===== src/rtl/crc_pkg.sv =====
// Shared CRC definitions for the serial FEC link blocks.
//   state_t   : receive checker frame FSM states
//   crc_step  : one bit-serial CRC update (MSB-first, implicit top term)
package crc_pkg;

    typedef enum logic [1:0] {
        S_IDLE = 2'd0,
        S_DATA = 2'd1,
        S_CRC  = 2'd2,
        S_OUT  = 2'd3
    } state_t;

    // Advances a CRC register of 'width' bits (1..32) by one input bit.
    // crc and poly are right-aligned; poly omits the implicit top term.
    function automatic logic [31:0] crc_step(input logic [31:0] crc,
                                             input logic        b,
                                             input logic [31:0] poly,
                                             input int          width);
        logic        fb;
        logic [31:0] nxt;
        logic [31:0] mask;
        fb   = b ^ crc[width-1];
        nxt  = crc << 1;
        if (fb) begin
            nxt = nxt ^ poly;
        end
        mask = (width >= 32) ? 32'hFFFF_FFFF : ((32'd1 << width) - 32'd1);
        return nxt & mask;
    endfunction

endpackage


===== src/rtl/crc_serial_lfsr.sv =====
// CRC remainder register for the serial checker.
//   clk, rst_n : clock, asynchronous active-low reset (register -> SEED)
//   load       : use SEED instead of the held value as the base for this step
//   en         : advance the register by one bit
//   bit_in     : serial bit folded in when en=1
//   crc        : current remainder
//   zero       : the remainder after folding in bit_in (from load/crc base) is zero
module crc_serial_lfsr
    import crc_pkg::*;
#(
    parameter int                 CRC_WIDTH = 4,
    parameter logic [CRC_WIDTH:0] POLY      = 5'b10011,
    parameter logic [CRC_WIDTH-1:0] SEED    = '0
) (
    input  logic                 clk,
    input  logic                 rst_n,
    input  logic                 load,
    input  logic                 en,
    input  logic                 bit_in,
    output logic [CRC_WIDTH-1:0] crc,
    output logic                 zero
);

    logic [CRC_WIDTH-1:0] base;
    logic [CRC_WIDTH-1:0] crc_next;

    assign base     = load ? SEED : crc;
    assign crc_next = CRC_WIDTH'(crc_step(32'(base), bit_in,
                                          32'(POLY[CRC_WIDTH-1:0]), CRC_WIDTH));
    assign zero     = (crc_next == '0);

    always_ff @(posedge clk or negedge rst_n) begin
        if (!rst_n) begin
            crc <= SEED;
        end else if (en) begin
            crc <= crc_next;
        end
    end

endmodule


===== config.mk =====
export PLATFORM = ihp-sg13g2
export DESIGN_NAME = crc_serial_lfsr
export DESIGN_NICKNAME = d
export VERILOG_FILES = /design/src/rtl/crc_pkg.sv /design/src/rtl/crc_serial_lfsr.sv
export SDC_FILE = /design/constraint.sdc
export NUM_CORES = 1
export LEC_CHECK = 0
export BUFFER_PORTS_ARGS = -buffer_cell sg13g2_buf_2
export CAP_MARGIN = 0
export CELL_PAD_IN_SITES_DETAIL_PLACEMENT = 0
export CELL_PAD_IN_SITES_GLOBAL_PLACEMENT = 1
export CORE_AREA = 20 20 83 86
export DETAILED_ROUTE_END_ITERATION = 7
export DIE_AREA = 0 0 103 106
export PLACE_DENSITY_LB_ADDON = 0.1
export SYNTH_ARGS = -nofsm -noshare
export SYNTH_HDL_FRONTEND = slang
export SYNTH_SLANG_ARGS = --single-unit

===== constraint.sdc =====
create_clock -name clk -period 1 [get_ports clk]
set_input_delay 0.1 -clock clk [delete_from_list [all_inputs] [get_ports clk]]
set_output_delay 0.1 -clock clk [all_outputs]
set_load 0.05 [all_outputs]

* After elaboration in Yosys (flattened, before gate mapping)
Cells that the tools add are included.
** Storage, ports and cells
- Bits in registers :: 4
- Memories :: 0
- Latch bits :: 0
- RAM bits :: 0
- Memory bits (read-only) :: 0
** Cells by class
- Add/sub/neg operators :: 0
- Muxes and demuxes :: 2
- Reductions and logical operators :: 1
- Shift-type cells :: 0
- Multiply operators :: 0
- $lt $le $gt $ge :: 0
- Divide/modulo/power cells :: 0
- Eq/ne operators :: 0
- Bitwise logic cells :: 2
** Operators by type and width (count)
- logical NOT 4 bit :: 1
- two-way mux 4 bit :: 1
- two-way mux 2 bit :: 1
- inverter 2 bit :: 1
- bitwise XOR 1 bit :: 1

* Depth between registers and ports, before layout
Gate-level depths: netlist of the first run.
- Depth in word-level cells :: 4
- Mapped depth :: 3
- Gate-level depth less buffers :: 3

* Worst setup path after synthesis of the first run
OpenSTA, ideal clock, no wires.
- Path kind :: reg-to-output
- Start point :: reg crc[3]
- End point :: out zero
- Path buffers :: 0
- Arrival time :: 1.011 ns
- Cell stages (with the launch flop) :: 4
- Setup slack :: -0.111 ns
- Required time :: 0.900 ns
- Cell sequence :: dfrbpq_1 > nor2b_1 > a21oi_1 > o21ai_1
** On the way
- Word-level cells in the longest chain between the ends :: 4
** Ends and longest elaborated chain
- start: declaration :: RTL line crc_serial_lfsr.sv:20 : output logic [CRC_WIDTH-1:0] crc,
- start signal: assignment :: RTL line crc_serial_lfsr.sv:36 : crc <= crc_next;
- two-way mux 4 bit :: RTL line crc_serial_lfsr.sv:27 : assign base = load ? SEED : crc;
- bitwise XOR 1 bit :: RTL line crc_pkg.sv:22 : fb = b ^ crc[width-1];
- two-way mux 2 bit :: RTL line crc_pkg.sv:24 : if (fb) begin
- logical NOT 4 bit :: RTL line crc_serial_lfsr.sv:30 : assign zero = (crc_next == '0);
- end: declaration :: RTL line crc_serial_lfsr.sv:21 : output logic zero
Every way passes these cells.

* Worst setup path after layout of the first run
Same ends and word-level chain as after synthesis.

==> results.json, run 1 <==
{
  "nets": 44,
  "fin_setup_tns_ns": 0,
  "drive_gt1_frac": 0.395,
  "finClkSkew_ns": 0.00129,
  "htreeDepth": 1,
  "layout_commonest_cell": "buf_2",
  "layout_min_cycle_time_ns": 0.897,
  "crit_required_ns": 0.90,
  "synth_compound_area_frac": 0.0655,
  "top_register": "crc",
  "wl_metal3_um": 537,
  "drt_iter0_markers": 6,
  "cts_resized": 0,
  "num_vias": 195,
  "worst_pin_slew_ns": 0.115,
  "synth_comb_area_leader": "simple AND/OR/NAND/NOR gates",
  "cts-buffers-inserted": 3,
  "worstSetupPathType": "reg -> out",
  "grt_usage": 0.0145,
  "ctsRootBufferMaster": "buf_2",
  "tap_cells": 0,
  "synth_simple_gate_area_frac": 0.301,
  "synth-xor-area-share": 0.0699,
  "rsz0062_at_grt": "false",
  "yosys_register_bits": 4,
  "synth_largest_area_cell": "dfrbpq_1",
  "slew_headroom": 0.954,
  "final_cell_mix": "12 x buf_2, 3 x nor2_1, 3 x dfrbpq_1",
  "grt_first_pass_wirelength_um": 1460,
  "cp-start-kind": "flip-flop",
  "r2r-end": "crc[1]",
  "hold_viol": 0,
  "core_um2": 3770,
  "ctsHoldBuffers": 0,
  "n_antenna_cell": 0,
  "synth_cell_types": 15,
  "cts_tree": "built",
  "rr_worst_depth": 3,
  "power_density_nw_per_um2": 914,
  "netlist_area_um2": 415,
  "grt_start_max_net_pins": 9,
  "hp-class": "in -> async",
  "die_w_um": 103,
  "fillers": 293,
  "grt_antenna_before_repair": 0,
  "cp_slowest_stage_delay_ns": 0.21,
  "initial_core_util": 0.110,
  "critPathArrivalTime_ns": 0.80,
  "largest_reg_flops": 4,
  "rrSetupSlack_ns": 0.30,
  "first_pass_iters": 2,
  "syn_nets": 30,
  "end_kind": "primary output",
  "cp-startpoint": "crc[3]",
  "fin_cells": 38,
  "max_freq_mhz": 1110,
  "cts_sinks": 4,
  "ant_nets": 0,
  "fp-row-count": 16,
  "place_inst": 34,
  "hpwlAfterDp_um": 829,
  "die_h_um": 106,
  "synth_mux_area_frac": 0.0917,
  "avgSynthCellArea_um2": 16.6,
  "drv_fanout": 0,
  "metal2Wirelength_um": 475,
  "setup_viol": 0,
  "worstPathCellList": "nor2b_2 > a21oi_1 > o21ai_1 > buf_2",
  "syn_to_final_growth_pct": 29.3,
  "die-area_um2": 10900,
  "synthTopCellsByArea": "dfrbpq_1 47%, nor2b_1 6.6%, nor2_1 5.2%",
  "cp_max_fo": 5,
  "cp_slowest_cell": "dfrbpq_2",
  "rr_startpoint": "crc[0]",
  "metal4_length_um": 0,
  "yosysSeqAreaShare": 0.472,
  "largestRegisters": "crc (4)",
  "routabilityCongestion": 0.488,
  "post_cts.repair.setup_buffers": 0,
  "cts_max_path_buffers": 2,
  "path_clk_slew_ns": 0.03,
  "synth.top_cell.area_share": 0.472,
  "grt-ovfl-total": 0,
  "grt_pass1_vias": 210,
  "status": "complete, no violations",
  "wl_per_cell_um": 26.6,
  "ir_drop_uv": 495,
  "drc": 0,
  "port_buffers": 9,
  "syn_inst": 25,
  "drv_slew": 0,
  "io_pins": 10,
  "vias_per_cell": 5.13,
  "period_share": 0.897,
  "maxCapViolCount": 0,
  "drt_wl_total_um": 1010,
  "p_leak_nw": 201,
  "insertion_delay_ns": 0.14,
  "synth_warnings": 1,
  "cp-endpoint": "zero"
}
-- cell usage after synthesis, drive strengths merged --
master and count:
mux2 2, nor2b 3, nand4 1, xor2 1, or2 1, nand3 2, o21ai 1, a21oi 2
xnor2 1, nor2 3, nand2b 2, or3 1, dfrbpq 4, nand2 1
-- power breakdown --
part	total, W	internal (W)	switching (W)
Combinational	0.000119	0.0000467	0.0000727
Sequential	0.000259	0.000244	0.0000152
Clock	0.000113	0.0000697	0.0000428
-- metal layers --
| layer | track usage | share of wire |
|---|---|---|
| Metal2 | 0.0326 | 0.47 |
| Metal3 | 0.0263 | 0.53 |
| Metal4 | 0 | 0 |
| Metal5 | 0 | 0 |
-- logic make-up after synthesis --
logic type      Yosys count
mux                       2
compound gates            3
flops                     4
xor+xnor                  2
simple gates             14
-- how the worst min path moves through the flow --
stage,from,to,slack (ns),cells after the start
after detailed placement,rst_n,crc[0],0.30,1
after global placement,rst_n,crc[2],0.30,1
after floorplan,en,crc[0],0.17,1
final,rst_n,crc[0],0.16,1
after CTS,rst_n,crc[0],0.16,1
after global routing,rst_n,crc[2],0.15,1
-- worst max-delay path, delay by kind of cell (launching register included) --
kind,cells,cell delay (ns)
simple gates,1,0.12
buf+inv,1,0.16
flops,1,0.21
compound gates,2,0.16
-- stage by stage --
stage                     worst slack [ns]   util  hold WS (ns)  power, W  instance area [µm²]
after floorplan                     0.0146      -         0.172  0.000339                  421
after global placement               0.240  0.133         0.304  0.000386                  503
after detailed placement             0.239  0.133         0.303  0.000384                  503
after CTS                           0.0820  0.142         0.158  0.000497                  537
after global routing                0.0423  0.142         0.150  0.000517                  537
final                                0.103  0.142         0.157  0.000491                  537
-- layout make-up --
class                   instances  area (µm²)  area share
repair buffers                  9        81.6       0.152
flip-flops and latches          4         198       0.368
multi-input cells              21         223       0.416
clock buffers                   4        34.5      0.0642
(Power assumes the default switching activity.)
==> inputs of run 2 (changes only) <==
--- a/config.mk
+++ b/config.mk
@@ -14,2 +14,3 @@
 export DIE_AREA = 0 0 103 106
+export HOLD_SLACK_MARGIN = 0.1
 export PLACE_DENSITY_LB_ADDON = 0.1
--- a/constraint.sdc
+++ b/constraint.sdc
@@ -3,2 +3,2 @@
 set_output_delay 0.1 -clock clk [all_outputs]
-set_load 0.05 [all_outputs]
+set_load 0.005 [all_outputs]
==> run 2 against run 1 <==
  * Combinational power is 37% lower
  * Critical path depth unchanged
  * Cell area down 2.4%
  * Critical path type unchanged
==> results.json, run 2 (same netlist as run 1, synthesis figures left out) <==
{
  "nets": 44,
  "hold_viol": 0,
  "syn_to_final_growth_pct": 26.2,
  "final_cell_mix": "12 x buf_2, 4 x dfrbpq_1, 3 x nor2b_1, 3 x nor2_1",
  "slew_headroom": 0.958,
  "status": "complete, no violations",
  "die_w_um": 103,
  "comb_power_share": 0.174,
  "max_freq_mhz": 1110,
  "grt_first_pass_wirelength_um": 1480,
  "first_pass_iters": 2,
  "tap_cells": 0,
  "maxCapViolCount": 0,
  "core_um2": 3770,
  "p_clk_frac": 0.227,
  "layout_min_cycle_time_ns": 0.902,
  "ir_drop_uv": 615,
  "cts_max_path_buffers": 2,
  "stdcell_area_um2": 524,
  "end_kind": "primary output",
  "worst_pin_slew_ns": 0.106,
  "insertion_delay_ns": 0.13,
  "critPathArrivalTime_ns": 0.80,
  "top_register": "crc",
  "largestRegisters": "crc (4)",
  "cp_max_fo": 5,
  "rr_worst_depth": 3,
  "htreeDepth": 1,
  "cp-start-kind": "flip-flop",
  "grt_pass1_vias": 220,
  "grt_usage": 0.0146,
  "wl_per_cell_um": 27.1,
  "power_frac_seq": 0.599,
  "drt_iter0_markers": 15,
  "routabilityCongestion": 0.474,
  "post_cts.repair.setup_buffers": 0,
  "drc": 0,
  "drive_gt1_frac": 0.351,
  "drt_wl_total_um": 1000,
  "rsz0062_at_grt": "false",
  "fp-row-count": 16,
  "cts_resized": 0,
  "cts-buffers-inserted": 3,
  "grt-ovfl-total": 0,
  "grt_antenna_before_repair": 0,
  "grt_start_max_net_pins": 9,
  "period_share": 0.902,
  "layout_commonest_cell": "buf_2",
  "cts_tree": "built",
  "vias_per_cell": 5.59,
  "p_sw_w": 0.0000834,
  "worstSetupPathType": "reg -> out",
  "switching_share": 0.194,
  "fin_setup_tns_ns": 0,
  "ctsHoldBuffers": 0,
  "hp-class": "in -> async",
  "n_antenna_cell": 0,
  "die-area_um2": 10900,
  "ctsRootBufferMaster": "buf_2",
  "ant_nets": 0,
  "port_buffers": 9,
  "num_vias": 207,
  "holdWs_ns": 0.163,
  "drv_slew": 0,
  "hpwlAfterDp_um": 816,
  "initial_core_util": 0.110,
  "rrSetupSlack_ns": 0.28,
  "die_h_um": 106,
  "drv_fanout": 0,
  "path_clk_slew_ns": 0.03,
  "finClkSkew_ns": 0.00120,
  "crit_required_ns": 0.90,
  "r2r-end": "crc[1]",
  "largest_reg_flops": 4,
  "cts_sinks": 4,
  "setup_viol": 0,
  "rr_startpoint": "crc[3]",
  "io_pins": 10,
  "power_density_nw_per_um2": 818,
  "intPower_w": 0.000346,
  "place_area_um2": 497,
  "p_leak_nw": 204
}
run 2: worst max-delay path by stage:
stage                      start  endpoint  slack, ns  depth (start not counted)
final                     crc[3]      zero        0.1                          4
after global routing      crc[3]      zero       0.02                          4
after CTS                 crc[3]      zero       0.08                          4
after detailed placement  crc[3]      zero       0.24                          4
after global placement    crc[3]      zero       0.25                          4
after floorplan           crc[3]    crc[1]       0.36                          3
run 2: area by class of cell:
cell class	instances	area (µm²)
fill	287	3250
multi-input combinational	21	220
clock buffer	3	27.2
sequential	4	196
timing repair buffer	9	81.6
run 2: power by group through the flow:
stage	Clock [W]	Sequential, W	Combinational [W]
global route	0.000113	0.000260	0.0000844
finish	0.0000973	0.000257	0.0000749
floorplan	0	0.000256	0.0000375
detailed placement	0	0.000260	0.0000771
global placement	0	0.000260	0.0000773
CTS	0.000103	0.000258	0.0000775
run 2: routing by layer:
layer | routed length [µm] | vias up | share of wire | global-route usage
Metal1 | - | 113 | - | -
Metal3 | 470 | 0 | 0.47 | 0.0230
Metal5 | 0 | - | 0 | 0
Metal4 | 0 | 0 | 0 | 0
Metal2 | 533 | 94 | 0.53 | 0.0377
run 2: per-stage QoR:
step,setup WS (ns),util,power [W],instances
global placement,0.250,0.132,0.000337,34
detailed placement,0.243,0.132,0.000337,34
finish,0.0979,0.139,0.000429,37
floorplan,0.362,-,0.000294,25
CTS,0.0825,0.139,0.000438,37
global route,0.0163,0.139,0.000457,37
run 2: critical path, cell delays in order, from the launching register on:
cell and delay, ns:
dfrbpq_1 0.23, nor2b_1 0.16, a21oi_1 0.09, o21ai_1 0.09
buf_2 0.09
==> inputs of run 3 (changes only) <==
Settings changed: CELL_PAD_IN_SITES_DETAIL_PLACEMENT 0 to unset, CELL_PAD_IN_SITES_GLOBAL_PLACEMENT 1 to unset, PLACE_DENSITY_LB_ADDON 0.1 to unset.
Clock period 1 ns to 1.04 ns, I/O delays scaled along.
==> run 3 against run 2 <==
  * Cell count is the same
  * Utilization is the same
  * Clock power shrank 4.5%
==> results.json, run 3 (same netlist as run 1, synthesis figures left out) <==
{
  "status": "complete, no violations",
  "ctsRootBufferMaster": "buf_2",
  "cp-endpoint": "zero",
  "wl_metal3_um": 361,
  "wl_per_cell_um": 24.2,
  "worstSetupPathType": "reg -> out",
  "final_cell_mix": "12 x buf_2, 4 x dfrbpq_1, 3 x nor2b_1, 3 x nor2_1",
  "critPathArrivalTime_ns": 0.81,
  "grt_pass1_vias": 229,
  "post_cts.repair.setup_buffers": 0,
  "multi_input_area_um2": 220,
  "dp_slack_ns": 0.281,
  "power_density_nw_per_um2": 785,
  "worst_pin_slew_ns": 0.112,
  "port_buffers": 9,
  "syn_to_final_growth_pct": 26.2,
  "num_vias": 198,
  "routabilityCongestion": 0.474,
  "first_pass_iters": 2,
  "rrSetupSlack_ns": 0.32,
  "grt-ovfl-total": 0,
  "grt_usage": 0.0123,
  "layout_min_cycle_time_ns": 0.915,
  "maxCapViolCount": 0,
  "die-area_um2": 10900,
  "drive_gt1_frac": 0.351,
  "core_um2": 3770,
  "setup_viol": 0,
  "crit_required_ns": 0.94,
  "path_clk_slew_ns": 0.03,
  "drv_fanout": 0,
  "drv_slew": 0,
  "vias_per_cell": 5.35,
  "cts_sinks": 4,
  "initial_core_util": 0.110,
  "tap_cells": 0,
  "cp_max_fo": 5,
  "max_freq_mhz": 1090,
  "cp-start-kind": "flip-flop",
  "die_w_um": 103,
  "nets": 44,
  "setup_ws_ns": 0.125,
  "hold_viol": 0,
  "cts_tree": "built",
  "ir_drop_uv": 401,
  "power_w": 0.000412,
  "grt_start_max_net_pins": 9,
  "end_kind": "primary output",
  "rr_startpoint": "crc[3]",
  "die_h_um": 106,
  "finClkSkew_ns": 0.00190,
  "fillers": 288,
  "drt_iter0_markers": 9,
  "cts_resized": 0,
  "grt_first_pass_wirelength_um": 1430,
  "n_antenna_cell": 0,
  "drc": 0,
  "io_pins": 10,
  "drt_wl_total_um": 894,
  "htreeDepth": 1,
  "hp-class": "in -> async",
  "layout_commonest_cell": "buf_2",
  "metal4_length_um": 0,
  "hpwlAfterDp_um": 725,
  "r2r-end": "crc[1]",
  "cts-buffers-inserted": 3,
  "fp-row-count": 16,
  "grt_antenna_before_repair": 0,
  "cts_max_path_buffers": 2,
  "largestRegisters": "crc (4)",
  "metal2Wirelength_um": 533,
  "slew_headroom": 0.955,
  "rr_worst_depth": 3,
  "p_leak_nw": 203,
  "period_share": 0.880,
  "largest_reg_flops": 4,
  "cp-startpoint": "crc[3]",
  "ant_nets": 0,
  "fin_setup_tns_ns": 0,
  "utilization": 0.139,
  "seq_area_um2": 196,
  "top_register": "crc",
  "insertion_delay_ns": 0.13,
  "rsz0062_at_grt": "false",
  "ctsHoldBuffers": 0
}
run 3: cell counts in the layout (fill, tap and decap cells not counted):
No cell type changed its count.
run 3: per-layer routing:
metal | GRT usage | vias to the layer above | share of wire
Metal2 | 0.0317 | 85 | 0.60
Metal1 | - | 113 | -
Metal4 | 0 | 0 | 0
Metal5 | 0 | - | 0
Metal3 | 0.0194 | 0 | 0.40
run 3: critical path, cell delays in order, from the launching register on:
cell and delay (ns):
dfrbpq_1 0.23, nor2b_1 0.16, a21oi_1 0.09, o21ai_1 0.10
buf_2 0.09
run 3: power breakdown:
group | switching [W] | internal, W | total [W]
clock | 0.0000365 | 0.0000562 | 0.0000929
sequential | 0.0000148 | 0.000234 | 0.000248
combinational | 0.0000278 | 0.0000426 | 0.0000704
total | 0.0000791 | 0.000332 | 0.000412
run 3: cell type report:
class                      count  share of cell area
sequential                     4               0.374
clock buffer                   3              0.0519
multi-input combinational     21               0.419
timing repair buffer           9               0.156
run 3: how the worst min path moves through the flow:
stage,start,to,slack [ns],depth (start not counted)
floorplan,en,crc[0],0.18,1
global placement,rst_n,crc[3],0.30,1
detailed placement,rst_n,crc[0],0.31,1
CTS,rst_n,crc[0],0.17,1
global route,rst_n,crc[0],0.16,1
finish,rst_n,crc[0],0.17,1
run 3: through the flow:
stage                     hold slack, ns  cells  instance area [µm²]
after floorplan                    0.176     25                  415
after global placement             0.303     34                  497
after detailed placement           0.307     34                  497
after CTS                          0.168     37                  524
after global routing               0.165     37                  524
final                              0.167     37                  524
